### src/rtl/core_ctrl_pkg.sv
// Shared definitions for the core run controller: FSM state encoding,
// button indices and LED slice selector codes.
package core_ctrl_pkg;

    typedef enum logic [1:0] {
        RST_HOLD = 2'd0,
        HALT     = 2'd1,
        RUN      = 2'd2,
        STEP     = 2'd3
    } run_state_t;

    localparam int NUM_BTNS = 4;
    localparam int BTN_RST  = 0;
    localparam int BTN_RUN  = 1;
    localparam int BTN_STEP = 2;
    localparam int BTN_SEL  = 3;

    localparam logic [2:0] LED_SEL_A_LO = 3'd0;
    localparam logic [2:0] LED_SEL_A_HI = 3'd1;
    localparam logic [2:0] LED_SEL_B_LO = 3'd2;
    localparam logic [2:0] LED_SEL_B_HI = 3'd3;
    localparam logic [2:0] LED_SEL_C_LO = 3'd4;
    localparam logic [2:0] LED_SEL_C_HI = 3'd5;
    localparam logic [2:0] LED_SEL_D_LO = 3'd6;
    localparam logic [2:0] LED_SEL_D_HI = 3'd7;

endpackage

### src/rtl/btn_debounce.sv
// Push-button conditioner: 2-flop synchronizer, counting debouncer and a
// one-cycle press pulse on the debounced rising edge (releases are silent).
module btn_debounce #(
    parameter logic [15:0] DEBOUNCE_CYCLES = 16'd50000
) (
    input  logic clk,
    input  logic reset_n,
    input  logic btn_raw,
    output logic press
);

    logic        sync1_reg;
    logic        sync2_reg;
    logic        stable_reg;
    logic        stable_next;
    logic        stable_d_reg;
    logic        press_reg;
    logic [15:0] count_reg;
    logic [15:0] count_next;

    // Any cycle where the synchronized input agrees with the stable value
    // restarts the run of disagreeing cycles.
    always_comb begin
        count_next  = '0;
        stable_next = stable_reg;
        if (sync2_reg != stable_reg) begin
            if (count_reg >= DEBOUNCE_CYCLES - 16'd1) begin
                stable_next = ~stable_reg;
            end else begin
                count_next = count_reg + 16'd1;
            end
        end
    end

    always_ff @(posedge clk or negedge reset_n) begin
        if (!reset_n) begin
            sync1_reg    <= 1'b0;
            sync2_reg    <= 1'b0;
            stable_reg   <= 1'b0;
            stable_d_reg <= 1'b0;
            count_reg    <= '0;
            press_reg    <= 1'b0;
        end else begin
            sync1_reg    <= btn_raw;
            sync2_reg    <= sync1_reg;
            stable_reg   <= stable_next;
            stable_d_reg <= stable_reg;
            count_reg    <= count_next;
            press_reg    <= stable_reg & ~stable_d_reg;
        end
    end

    assign press = press_reg;

endmodule

### src/rtl/core_run_ctrl.sv
// Run/halt/single-step controller for a soft core, with LED port viewer.
// Optional enabled-cycle counter built when CORE_CYCLE_COUNTER_EN is defined.
module core_run_ctrl
    import core_ctrl_pkg::*;
#(
    parameter logic [15:0] DEBOUNCE_CYCLES = 16'd50000,
    parameter logic [7:0]  RESET_CYCLES    = 8'd16,
    parameter int          WIDTH           = 32
) (
    input  logic             clk,
    input  logic             reset_n,
    input  logic             btn_rst,
    input  logic             btn_run,
    input  logic             btn_step,
    input  logic             btn_sel,
    input  logic [WIDTH-1:0] port_a,
    input  logic [WIDTH-1:0] port_b,
    input  logic [WIDTH-1:0] port_c,
    input  logic [WIDTH-1:0] port_d,
    output logic             core_reset,
    output logic             core_ce,
    output logic [15:0]      led,
    output logic [1:0]       run_state,
    output logic [31:0]      cycle_count
);

    logic [NUM_BTNS-1:0] btn_raw;
    logic [NUM_BTNS-1:0] press;

    assign btn_raw = {btn_sel, btn_step, btn_run, btn_rst};

    generate
        for (genvar gi = 0; gi < NUM_BTNS; gi++) begin : g_btn
            btn_debounce #(
                .DEBOUNCE_CYCLES(DEBOUNCE_CYCLES)
            ) u_btn_debounce (
                .clk    (clk),
                .reset_n(reset_n),
                .btn_raw(btn_raw[gi]),
                .press  (press[gi])
            );
        end
    endgenerate

    run_state_t state_reg;
    run_state_t state_next;
    logic [7:0] hold_reg;
    logic [7:0] hold_next;
    logic       core_reset_reg;
    logic       core_ce_reg;
    logic [2:0] led_sel_reg;
    logic [15:0] led_reg;

    // Press priority rst > run > step; losing presses are simply dropped.
    always_comb begin
        state_next = state_reg;
        hold_next  = '0;
        if (press[BTN_RST]) begin
            state_next = RST_HOLD;
        end else begin
            case (state_reg)
                RST_HOLD: begin
                    if (hold_reg == RESET_CYCLES) begin
                        state_next = HALT;
                    end else begin
                        hold_next = hold_reg + 8'd1;
                    end
                end
                HALT: begin
                    if (press[BTN_RUN]) begin
                        state_next = RUN;
                    end else if (press[BTN_STEP]) begin
                        state_next = STEP;
                    end
                end
                RUN: begin
                    if (press[BTN_RUN]) begin
                        state_next = HALT;
                    end
                end
                default: state_next = HALT;
            endcase
        end
    end

    // Outputs are registered from the next state so they line up with run_state.
    always_ff @(posedge clk or negedge reset_n) begin
        if (!reset_n) begin
            state_reg      <= RST_HOLD;
            hold_reg       <= '0;
            core_reset_reg <= 1'b1;
            core_ce_reg    <= 1'b0;
        end else begin
            state_reg      <= state_next;
            hold_reg       <= hold_next;
            core_reset_reg <= (state_next == RST_HOLD);
            core_ce_reg    <= (state_next != HALT);
        end
    end

    always_ff @(posedge clk or negedge reset_n) begin
        if (!reset_n) begin
            led_sel_reg <= LED_SEL_A_LO;
            led_reg     <= '0;
        end else begin
            if (press[BTN_SEL]) begin
                led_sel_reg <= led_sel_reg + 3'd1;
            end
            case (led_sel_reg)
                LED_SEL_A_LO: led_reg <= port_a[15:0];
                LED_SEL_A_HI: led_reg <= port_a[31:16];
                LED_SEL_B_LO: led_reg <= port_b[15:0];
                LED_SEL_B_HI: led_reg <= port_b[31:16];
                LED_SEL_C_LO: led_reg <= port_c[15:0];
                LED_SEL_C_HI: led_reg <= port_c[31:16];
                LED_SEL_D_LO: led_reg <= port_d[15:0];
                default:      led_reg <= port_d[31:16];
            endcase
        end
    end

`ifdef CORE_CYCLE_COUNTER_EN
    logic [31:0] cycle_count_reg;

    always_ff @(posedge clk or negedge reset_n) begin
        if (!reset_n) begin
            cycle_count_reg <= '0;
        end else if (state_next == RST_HOLD) begin
            cycle_count_reg <= '0;
        end else if (core_ce_reg && !core_reset_reg) begin
            cycle_count_reg <= cycle_count_reg + 32'd1;
        end
    end

    assign cycle_count = cycle_count_reg;
`else
    assign cycle_count = '0;
`endif

    assign core_reset = core_reset_reg;
    assign core_ce    = core_ce_reg;
    assign led        = led_reg;
    assign run_state  = state_reg;

endmodule

### config.mk
export PLATFORM = ihp-sg13g2
export DESIGN_NAME = core_run_ctrl
export DESIGN_NICKNAME = d
export VERILOG_FILES = /design/src/rtl/core_ctrl_pkg.sv /design/src/rtl/btn_debounce.sv /design/src/rtl/core_run_ctrl.sv
export SDC_FILE = /design/constraint.sdc
export NUM_CORES = 1
export LEC_CHECK = 0
export BUFFER_PORTS_ARGS = -buffer_cell sg13g2_buf_1
export CAP_MARGIN = 5
export CELL_PAD_IN_SITES_DETAIL_PLACEMENT = 0
export CELL_PAD_IN_SITES_GLOBAL_PLACEMENT = 1
export CORE_MARGIN = 22
export CORE_UTILIZATION = 30
export DETAILED_ROUTE_END_ITERATION = 10
export HOLD_SLACK_MARGIN = 0.1
export PLACE_DENSITY = 0.63
export SYNTH_ARGS = -nofsm -noshare
export SYNTH_HDL_FRONTEND = slang
export SYNTH_HIERARCHICAL = 1
export SYNTH_SLANG_ARGS = --single-unit
### constraint.sdc
create_clock -name clk -period 1.2 [get_ports clk]
set_input_delay 0.36 -clock clk [delete_from_list [all_inputs] [get_ports clk]]
set_output_delay 0.36 -clock clk [all_outputs]
set_load 0.05 [all_outputs]
# Yosys cells after proc, flatten, opt, wreduce, memory -nomap -nowiden
# Cells that the tools add are included.
[word_totals]
reg_bits = 115
latchBits = 0
ram_bits = 0
romBits = 0
input_bits = 134
output_inout_bits = 52
wordCells = 91
memories = 0
[classes]
n_addsub = 6
n_mul = 0
n_div = 0
magnitude_cmp = 4
n_eq_ne = 14
n_shift = 0
mux = 18
n_bitwise = 12
n_reduce_logical = 7
[op_table]
columns = ["op", "n"]
rows = [
  ["16-bit 2-to-1 mux", 8],
  ["16-bit one-hot mux with 7 select lines", 1],
  ["16-bit by 1-bit adder with 16-bit output, second input constant", 4],
  ["16-bit greater-or-equal comparator, second input constant", 4],
  ["8-bit 2-to-1 mux", 3],
  ["2-bit 2-to-1 mux", 5],
  ["3-bit equality test, second input constant", 3],
  ["8-bit by 1-bit adder with 8-bit output, second input constant", 1],
  ["8-bit by 5-bit equality test with 1-bit output, second input constant", 1],
  ["1-bit inverter", 8],
  ["2-bit AND reduction", 4],
  ["3-bit by 2-bit equality test with 1-bit output, second input constant", 2],
  ["2-bit one-hot mux with 3 select lines", 1],
  ["1-bit bitwise AND", 4],
  ["2-bit logical NOT", 2],
  ["1-bit != test", 4],
  ["3-bit by 1-bit adder with 3-bit output, second input constant", 1],
  ["3-bit by 1-bit equality test with 1-bit output, second input constant", 1],
  ["3-bit logical NOT", 1],
  ["2-bit by 1-bit equality test with 1-bit output, second input constant", 1],
  ["2-bit equality test, second input constant", 1],
  ["2-bit by 1-bit != test with 1-bit output, second input constant", 1],
]

# Logic depth before layout (Yosys ltp)
# Gate-level depths: netlist of the first run.
[logic_depth]
word_depth = 5
ltp_mapped = 6
ltp_nobuf = 4

# By module
# Netlist of the first run, hierarchy kept.
[by_module_without_submodules]
columns = ["mod", "n_inst", "cells_each", "area_each_um2", "seq_area_each_um2"]
rows = [
  ["btn_debounce", 4, 92, 1756.3, 1028.8],
  ["core_run_ctrl", 1, 245, 4078.0, 1518.7],
]

# Worst setup path before layout of the first run
# Ideal clock, no wire load.
[synth_path]
kind = "register to register"
startpoint = "register g_btn[0].u_btn_debounce.count_reg[1]"
endpoint = "register g_btn[0].u_btn_debounce.count_reg[10]"
setup_ns = 0.119
arrival_time_ns = 0.839
t_required_ns = 1.081
slack_ns = 0.242
stages_incl_launch_ff = 6
n_path_buf = 1
period_less_slack_ns = 0.958
cell_sequence = "dfrbpq_1 -> nand4_1 -> a221oi_1 -> or2_2 -> buf_8 -> nor2_1"
[synth_between]
elab_chain_cells = 3
word_cells_on_any_way = 4
classes_between = "add/sub (1); order compare (1); mux (2)"
[synth_lines]
columns = ["item", "line", "rtl"]
rows = [
  ["start: declaration", "btn_debounce.sv:18", "logic [15:0] count_reg;"],
  ["start signal: assignment", "btn_debounce.sv:48", "count_reg <= count_next;"],
  ["16-bit by 1-bit adder with 16-bit output / 16-bit greater-or-equal comparator (equally long branches)", "btn_debounce.sv:30, btn_debounce.sv:27", ""],
  ["16-bit 2-to-1 mux *", "btn_debounce.sv:27", "if (count_reg >= DEBOUNCE_CYCLES - 16'd1) begin"],
  ["16-bit 2-to-1 mux *", "btn_debounce.sv:26", "if (sync2_reg != stable_reg) begin"],
  ["via g_btn[0].u_btn_debounce.count_next[10]", "btn_debounce.sv:19", "logic [15:0] count_next;"],
]
# The timed path passes the listed nets; every way through them passes the cells marked *.
# A chain may end at the register's enable or synchronous reset.

# Worst setup path after layout of the first run
[layout_path]
startpoint = "register led_reg[0] (netlist: led[0])"
endpoint = "output port led[0]"
[layout_lines]
columns = ["item", "line", "rtl"]
rows = [
  ["start: declaration", "core_run_ctrl.sv:52", "logic [15:0] led_reg;"],
  ["start signal: assignment", "core_run_ctrl.sv:110", "LED_SEL_A_LO: led_reg <= port_a[15:0];"],
  ["start signal: assignment", "core_run_ctrl.sv:111", "LED_SEL_A_HI: led_reg <= port_a[31:16];"],
  ["start signal: assignment", "core_run_ctrl.sv:112", "LED_SEL_B_LO: led_reg <= port_b[15:0];"],
  ["end: declaration", "core_run_ctrl.sv:22", "output logic [15:0] led,"],
]
# No word-level cell between the ends.

==> results of run 1 <==
timing repair:
action                                 in CTS  in global routing
gates resized for setup                     0                  2
setup buffers                               0                  0
hold buffers                                4                  0
setup endpoints to repair                   0                  2
endpoints found under the hold margin       4                  0
power by group through the flow:
stage	logic, mW	clock network (mW)	registers (mW)
after CTS	0.481	5.57	5.26
after global routing	0.526	5.79	5.26
after floorplan	0.226	0	5.34
after detailed placement	0.471	0	5.30
final	0.480	5.47	5.26
after global placement	0.472	0	5.29
worst paths after layout:
check                      depth (start not counted)                              start  slack (ns)                                     to
max                                                1                             led[0]        0.07                                 led[0]
min                                                0  g_btn[1].u_btn_debounce/sync1_reg        0.19      g_btn[1].u_btn_debounce/sync2_reg
max reg2reg                                        4                     led_sel_reg[0]        0.12                                led[13]
min reg2reg                                        0  g_btn[1].u_btn_debounce/sync1_reg        0.19      g_btn[1].u_btn_debounce/sync2_reg
max in group asynchronous                          3                            reset_n        0.53                                 led[7]
min in group asynchronous                          2                            reset_n        0.30  g_btn[2].u_btn_debounce/count_reg[11]
cell families (layout without fill, tap and decap cells):
family / Yosys count / count (layout) / share of synthesized area (%)
compound gates: 83 / 83 / 7.77
xor+xnor: 58 / 58 / 7.58
buf+inv: 74 / 304 / 5.67
flops: 115 / 115 / 50.7
mux: 36 / 36 / 8.04
other cells: 1 / 32 / 0.0654
simple gates: 246 / 246 / 20.1
per-stage QoR:
step	hold WS, ns	total power, mW	std cells	worst slack (ns)	utilization (%)
floorplan	0.184	5.57	644	0.242	-
global placement	0.184	5.77	808	0.124	34.4
detailed placement	0.184	5.77	808	0.108	34.4
CTS	0.191	11.3	874	0.0127	39.0
global route	0.191	11.6	874	0.00541	39.0
finish	0.191	11.2	874	0.0688	39.0
synthesized netlist by cell type:
cell and instances:
or3_1 4, nor2_1 75, nand2_1 39, buf_4 4, or4_1 1, nor2b_1 11, tielo 1, a22oi_1 20
nand2b_2 1, buf_8 6, a21oi_1 29, o21ai_1 19, buf_2 6, xnor2_1 39, dfrbpq_1 115, and4_1 8
nor2b_2 3, a221oi_1 11, or2_2 9, nand3_1 23, or2_1 13, nor4_2 5, and2_1 5, buf_1 33
a21o_1 4, nand4_1 16, xor2_1 19, inv_1 25, mux4_1 12, nand3b_1 4, mux2_1 24, nor3_1 17
nor4_1 4, nand2b_1 8
area by class of cell:
| class | count | share of cell area [%] |
|---|---|---|
| tie cells | 32 | 1.64 |
| multi-input cells | 423 | 34.2 |
| flip-flops and latches | 115 | 39.8 |
| inverters | 25 | 0.962 |
| clock buffers | 49 | 10.6 |
| repair buffers | 217 | 12.3 |
| clock inverters | 13 | 0.500 |
placed cells by master (no fill, tap or decap), types with 24 or more instances in the layout:
cell and instances:
a21oi_1 29, buf_1 188, buf_8 38, dfrbpq_1 115, inv_1 38, mux2_1 24
nand2_1 39, nor2_1 75, tielo 32, xnor2_1 39
routing by layer:
| layer | global-route usage [%] | routed length, um | up-vias |
|---|---|---|---|
| Metal3 | 8.35 | 9480 | 56 |
| Metal1 | - | - | 2697 |
| Metal2 | 15.1 | 13200 | 2204 |
| Metal5 | 0 | 0 | - |
| Metal4 | 0.0476 | 604 | 0 |
worst reg2reg max path, stage delays in order (launching register included):
cell      delay, ns
dfrbpq_1       0.24
buf_2          0.19
buf_2          0.18
mux4_1         0.26
mux2_1         0.11
==> results_dict.tcl, run 1 <==
set metrics [dict create \
    drtIter0Drc 230 \
    fmax_ghz 0.884 \
    cts.clk_slew.worst_paths_ns 0.02 \
    die_area_um2 55900 \
    swShare_pct 16.2 \
    ant_nets 0 \
    maxCapViolations 0 \
    avgSynthCellArea_um2 18.1 \
    nWellTaps 0 \
    drive_gt1_share_pct 10.5 \
    numCtsBuffers 49 \
    synth_area_um2 11100 \
    place_area_um2 12500 \
    p_leak_nw 1460 \
    dpl.hpwl_mm 18.7 \
    fillCellCount 2271 \
    die_height_um 236 \
    seqPwrFrac_pct 46.9 \
    grt_pass1_vias 5330 \
    cp_max_fo 1 \
    p_per_area_nw_per_um2 792 \
    worstPathArrival_ns 0.77 \
    grt_overflow_total 0 \
    start_util_pct 30.6 \
    num_vias 4957 \
    setup-tns-final_ns 0 \
    yosysSeqAreaShare_pct 50.7 \
    path_class "reg2out" \
    end_kind "primary output" \
    rows 50 \
    ys_ff_latch 115 \
    worstPathBufferInverterCount 1 \
    maxSlewViolCount 0 \
    clock-sinks 115 \
    grt_usage_pct 5.68 \
    drc 0 \
    p_int_mw 9.38 \
    cp.required_ns 0.84 \
    synth_top_area_share_pct 50.7 \
    clock_path_buffers 3 \
    fin_crit_ns 1.13 \
    synth_area_leader_cell "dfrbpq_1" \
    syn_to_final_growth_pct 27.4 \
    antenna_cells 0 \
    setup-violations-final 0 \
    yosysUniqueCellTypes 34 \
    routed_via_density 5.67 \
    grt_pass1_wl_mm 36.1 \
    switchingPower_mw 1.82 \
    worst_hold_path_type "reg2reg" \
    dr.pass1.iters 4 \
    routed_wl_mm 23.3 \
    status "finished, violations left" \
    pin_count 186 \
    peakVddDrop_uv 16000 \
    coreArea_um2 36300 \
    gp_congestion 0.630 \
    clk_latency_ns 0.37 \
    final_cell_area_um2 14100 \
    ys.warnings.count 7 \
    period_share_pct 94.3 \
    tightestPinTransition_ns 0.285 \
    path_cells "buf_1" \
    relSlewSlack_pct 88.6 \
    critPathLaunchType "flop" \
    io_buffers 153 \
    antenna_found_initial 0 \
    grt_max_degree 17 \
    seqCellArea_um2 5630 \
    violations "max-fanout violations" \
    skew_ns 0.0147 \
    die_w_um 236 \
    drv_fanout 1 \
    cpMaxStageDelayCell "buf_1" \
    hold_viol 0 \
    post_drt_wl_per_cell_um 26.6 \
    htreeDepth 5 \
    rsz0062_at_grt "no" \
    critical_path.max_stage_delay_ns 0.24 \
    ctsRootBufferMaster "buf_8" \
    multi_input_area_um2 4830 \
    synthCells 613 \
    p_clk_share_pct 48.8 \
    nNetsFinal 997 \
    largest_reg_flops 64 \
    path_delay_family "buffers and inverters" \
    pwr-share-comb_pct 4.3 \
    cts_tree "done" \
    synth_top_cells_by_area "dfrbpq_1, xnor2_1, nor2_1, mux4_1, mux2_1" \
]
(Power assumes the default switching activity.)
==> run 2, diff against run 1 <==
- clock period: 1.2 -> 1.47 ns (I/O delays scaled with it)
==> run 2 against run 1 <==
  * The run still ends with max-fanout violations unresolved
  * Wire length increased by 1.6%
  * Sequential power decreased by 18%
  * Cell area decreased by 1.7%
  * Flip-flop and latch count unchanged
  * Register-to-register slack improved by 0.11 ns
  * Via count decreased by 1.4%
  * Core utilization decreased by 0.66 points
  * Critical path type unchanged
  * First-iteration DRC count decreased by 21%
==> results_dict.tcl, run 2 (synthesis gave the netlist of run 1 again) <==
set metrics [dict create \
    setup-violations-final 0 \
    tightestPinTransition_ns 0.277 \
    reg2reg_to "g_btn[2].u_btn_debounce/count_reg[6]" \
    grt_max_degree 17 \
    timing.hold.ws_ns 0.162 \
    num_vias 4889 \
    antenna_found_initial 0 \
    routed_wl_mm 23.6 \
    multi_input_area_um2 4830 \
    final_common_cell "buf_1" \
    ff2ff_path_depth 5 \
    seqCellArea_um2 5630 \
    cp_max_fo 5 \
    ctsRootBufferMaster "buf_8" \
    hold_depth 1 \
    pre_cts_slack_ns 0.0812 \
    period_share_pct 84.7 \
    dp_cells 794 \
    clock_path_buffers 3 \
    relSlewSlack_pct 89.0 \
    critical_path.max_stage_delay_ns 0.23 \
    syn_to_final_growth_pct 25.2 \
    layout_common_cells "buf_1, dfrbpq_1, nor2_1, nand2_1, xnor2_1" \
    nNetsFinal 979 \
    setup_slack_ns 0.226 \
    r2r_slack_ns 0.23 \
    rows 50 \
    path_cells "buf_1" \
    grt_pass1_wl_mm 36.4 \
    min_from "btn_run" \
    numCtsBuffers 49 \
    dr.pass1.iters 4 \
    grt_overflow_total 0 \
    holdBufCountCts 0 \
    post-cts-setup-buffer-count 0 \
    path_class "reg2out" \
    violations "max-fanout violations" \
    cts_resized 0 \
    maxCapViolations 0 \
    hold_viol 0 \
    fillCellCount 2309 \
    cpMaxStageDelayCell "buf_1" \
    p_per_area_nw_per_um2 657 \
    die_height_um 236 \
    fin_crit_ns 1.24 \
    p_leak_nw 1460 \
    r2r-start "g_btn[2].u_btn_debounce/count_reg[0]" \
    die_w_um 236 \
    skew_ns 0.00796 \
    drc 0 \
    rsz0062_at_grt "no" \
    clk_latency_ns 0.37 \
    cts.clk_slew.worst_paths_ns 0.02 \
    fmax_ghz 0.804 \
    htreeDepth 5 \
    post_drt_wl_per_cell_um 27.6 \
    drv_fanout 1 \
    grt_pass1_vias 5328 \
    antenna_cells 0 \
    setup-tns-final_ns 0 \
    coreArea_um2 36300 \
    routed_via_density 5.71 \
    worst_hold_path_type "in2reg" \
    whs_endpoint "g_btn[1].u_btn_debounce/sync1_reg" \
    pin_count 186 \
    start_util_pct 30.6 \
    ant_nets 0 \
    final_cell_count_no_fill 856 \
    io_buffers 153 \
    worstPathArrival_ns 0.80 \
    maxSlewViolCount 0 \
    critPathLaunchType "flop" \
    gp_congestion 0.631 \
    clock-sinks 115 \
    worstPathBufferInverterCount 1 \
    end_kind "primary output" \
    drive_gt1_share_pct 9.93 \
    grt_usage_pct 5.75 \
    cts_tree "done" \
    cp.required_ns 1.03 \
    total_power_mw 9.13 \
    path_delay_family "buffers and inverters" \
    status "finished, violations left" \
    peakVddDrop_uv 8770 \
    nWellTaps 0 \
    largest_reg_flops 64 \
    dpl.hpwl_mm 19.1 \
    die_area_um2 55900 \
    drtIter0Drc 181 \
]
## run 2: worst max path at each step
stage                                              start  depth (start not counted)                                    end
floorplan           g_btn[0].u_btn_debounce/count_reg[1]                          5  g_btn[0].u_btn_debounce/count_reg[10]
global placement    g_btn[1].u_btn_debounce/count_reg[0]                          5   g_btn[1].u_btn_debounce/count_reg[4]
detailed placement                               reset_n                          4                            hold_reg[3]
CTS                                         run_state[0]                          1                           run_state[0]
global route        g_btn[2].u_btn_debounce/count_reg[0]                          5   g_btn[2].u_btn_debounce/count_reg[6]
finish                                      run_state[0]                          1                           run_state[0]
## run 2: power breakdown
part	internal (mW)	switching [mW]
combinational	0.126	0.239
clock	3.24	1.22
sequential	4.27	0.0264
## run 2: final cells by class
type / count / area share [%]
timing repair buffer: 199 / 10.7
inverter: 25 / 0.979
sequential: 115 / 40.5
clock buffer: 49 / 10.8
tie: 32 / 1.67
multi-input combinational: 423 / 34.8
clock inverter: 13 / 0.509
## run 2: metrics by stage
step | cell area [um^2] | util [%]
after floorplan | 11300 | -
after global placement | 12300 | 34.0
after detailed placement | 12300 | 34.0
after CTS | 13900 | 38.3
after global routing | 13900 | 38.3
final | 13900 | 38.3
## run 2: layer usage
metal	vias up	GRT usage [%]	wire length, um
Metal1	2659	-	-
Metal5	-	0	0
Metal4	0	0.302	692
Metal3	48	8.48	9620
Metal2	2182	15.0	13300
==> run 3, diff against run 2 <==
- PLACE_DENSITY: 0.63 -> 0.65
- clock period: 1.47 -> 1.1 ns (I/O delays scaled with it)
==> run 3 against run 2 <==
  * The flow still finishes with violations (max-fanout violations)
  * Die area is the same
  * Global-route usage is essentially flat
  * Combinational power grew 55%
  * Clock skew grew 0.0044 ns
  * Core utilization grew 2.1 points
  * Register-to-register slack lost 0.16 ns
  * Cell area grew 5.5%
  * Highest routed layer unchanged
==> results_dict.tcl, run 3 (synthesis gave the netlist of run 1 again) <==
set metrics [dict create \
    syn_to_final_growth_pct 32.1 \
    fin_crit_ns 1.03 \
    grt_pass1_vias 5460 \
    die_height_um 236 \
    period_share_pct 93.6 \
    clock_path_buffers 3 \
    numCtsBuffers 49 \
    r2r-start "g_btn[3].u_btn_debounce/count_reg[0]" \
    hold_viol 0 \
    wl_metal2_mm 14.0 \
    reg2reg_to "g_btn[3].u_btn_debounce/count_reg[14]" \
    clk_latency_ns 0.37 \
    status "finished, violations left" \
    skew_ns 0.0124 \
    grt_pass1_wl_mm 36.8 \
    p_int_mw 10.3 \
    critPathLaunchType "flop" \
    die_area_um2 55900 \
    num_vias 5041 \
    maxCapViolations 0 \
    startpoint "g_btn[3].u_btn_debounce/count_reg[0]" \
    dr.pass1.iters 4 \
    largest_reg_flops 64 \
    ff2ff_path_depth 5 \
    peakVddDrop_uv 19000 \
    antenna_cells 0 \
    routed_via_density 5.54 \
    swShare_pct 16.5 \
    whs_endpoint "g_btn[3].u_btn_debounce/sync2_reg" \
    drc 0 \
    ctsRootBufferMaster "buf_8" \
    nNetsFinal 1033 \
    drv_fanout 1 \
    top_layer_used "Metal4" \
    io_buffers 153 \
    final_common_cell "buf_1" \
    worst_hold_path_type "reg2reg" \
    setup-violations-final 0 \
    antenna_found_initial 0 \
    coreArea_um2 36300 \
    rsz0062_at_grt "yes" \
    fillCellCount 2236 \
    cts.clk_slew.worst_paths_ns 0.02 \
    route.metal4.wl_um 478 \
    post_drt_wl_per_cell_um 25.9 \
    relSlewSlack_pct 90.4 \
    p_per_area_nw_per_um2 839 \
    htreeDepth 5 \
    seqPwrFrac_pct 46.7 \
    gp_congestion 0.568 \
    violations "max-fanout violations" \
    grt_overflow_total 0 \
    tightestPinTransition_ns 0.241 \
    worstPathArrival_ns 1.26 \
    ant_nets 0 \
    r2r_slack_ns 0.07 \
    clock-sinks 115 \
    end_kind "flop" \
    fmax_ghz 0.971 \
    path_class "reg2reg" \
    maxSlewViolCount 0 \
    routed_wl_mm 23.5 \
    setup-tns-final_ns 0 \
    die_w_um 236 \
    drtIter0Drc 177 \
    p_leak_nw 1440 \
    hold_depth 0 \
    dr_wl_metal3_mm 9.02 \
    grt_usage_pct 5.79 \
    nWellTaps 0 \
    pwr-share-comb_pct 4.6 \
    drive_gt1_share_pct 15.7 \
    layout_common_cells "buf_1, dfrbpq_1, nor2_1, buf_8" \
    pin_count 186 \
    cp.required_ns 1.33 \
    switchingPower_mw 2.03 \
    seqCellArea_um2 5650 \
    start_util_pct 30.6 \
    timing.hold.ws_ns 0.190 \
    min_from "g_btn[3].u_btn_debounce/sync1_reg" \
    finish.utilization_pct 40.4 \
    cp_max_fo 5 \
    grt_max_degree 17 \
    p_clk_share_pct 48.7 \
    rows 50 \
    multi_input_area_um2 4900 \
    dpl.hpwl_mm 18.8 \
    cts_tree "done" \
]
[run 3: worst max-delay path by stage]
stage	to	slack, ns
global placement	g_btn[2].u_btn_debounce/count_reg[3]	0.05
CTS	led[11]	0.001
finish	g_btn[3].u_btn_debounce/count_reg[14]	0.07
global route	g_btn[3].u_btn_debounce/count_reg[6]	-0.03
detailed placement	g_btn[2].u_btn_debounce/count_reg[2]	0.06
floorplan	g_btn[0].u_btn_debounce/count_reg[10]	0.14
[run 3: power by group through the flow]
stage,logic [mW],clock network (mW),registers (mW)
after floorplan,0.247,0,5.83
after global placement,0.538,0,5.78
after detailed placement,0.539,0,5.78
after CTS,0.552,6.10,5.74
after global routing,0.620,6.35,5.74
final,0.567,6.00,5.74
[run 3: cell type report]
cell class                      count  area share [%]
Sequential cell                   115            38.5
Multi-Input combinational cell    423            33.4
Timing Repair Buffer              253            14.9
Clock buffer                       49            10.3
Tie cell                           32            1.58
Inverter                           25           0.927
Clock inverter                     13           0.482
[run 3: what timing repair did]
item	CTS	global route
hold endpoints to repair	4	0
resized for setup	15	35
setup endpoints to repair	11	45
cloned	0	0
setup buffers	0	7
pin swaps	0	18
hold buffers	4	0
[run 3: critical path, stage by stage (launching register included)]
cell      delay [ns]
dfrbpq_1        0.17
buf_1           0.13
and4_1          0.17
and4_1          0.22
nand3_1         0.10
a21oi_1         0.10
[run 3: through the flow]
step                      instances  worst slack, ns  instance area, um^2  total power, mW
after floorplan                 644            0.142                11300             6.08
final                           910           0.0699                14700             12.3
after detailed placement        837           0.0572                12800             6.32
after global routing            910          -0.0273                14700             12.7
after CTS                       903          0.00114                14500             12.4
after global placement          837           0.0477                12800             6.31
[run 3: routing by layer]
metal,global-route usage (%),vias up
Metal1,-,2776
Metal3,8.25,54
Metal5,0,-
Metal4,0.0556,0
Metal2,15.7,2211
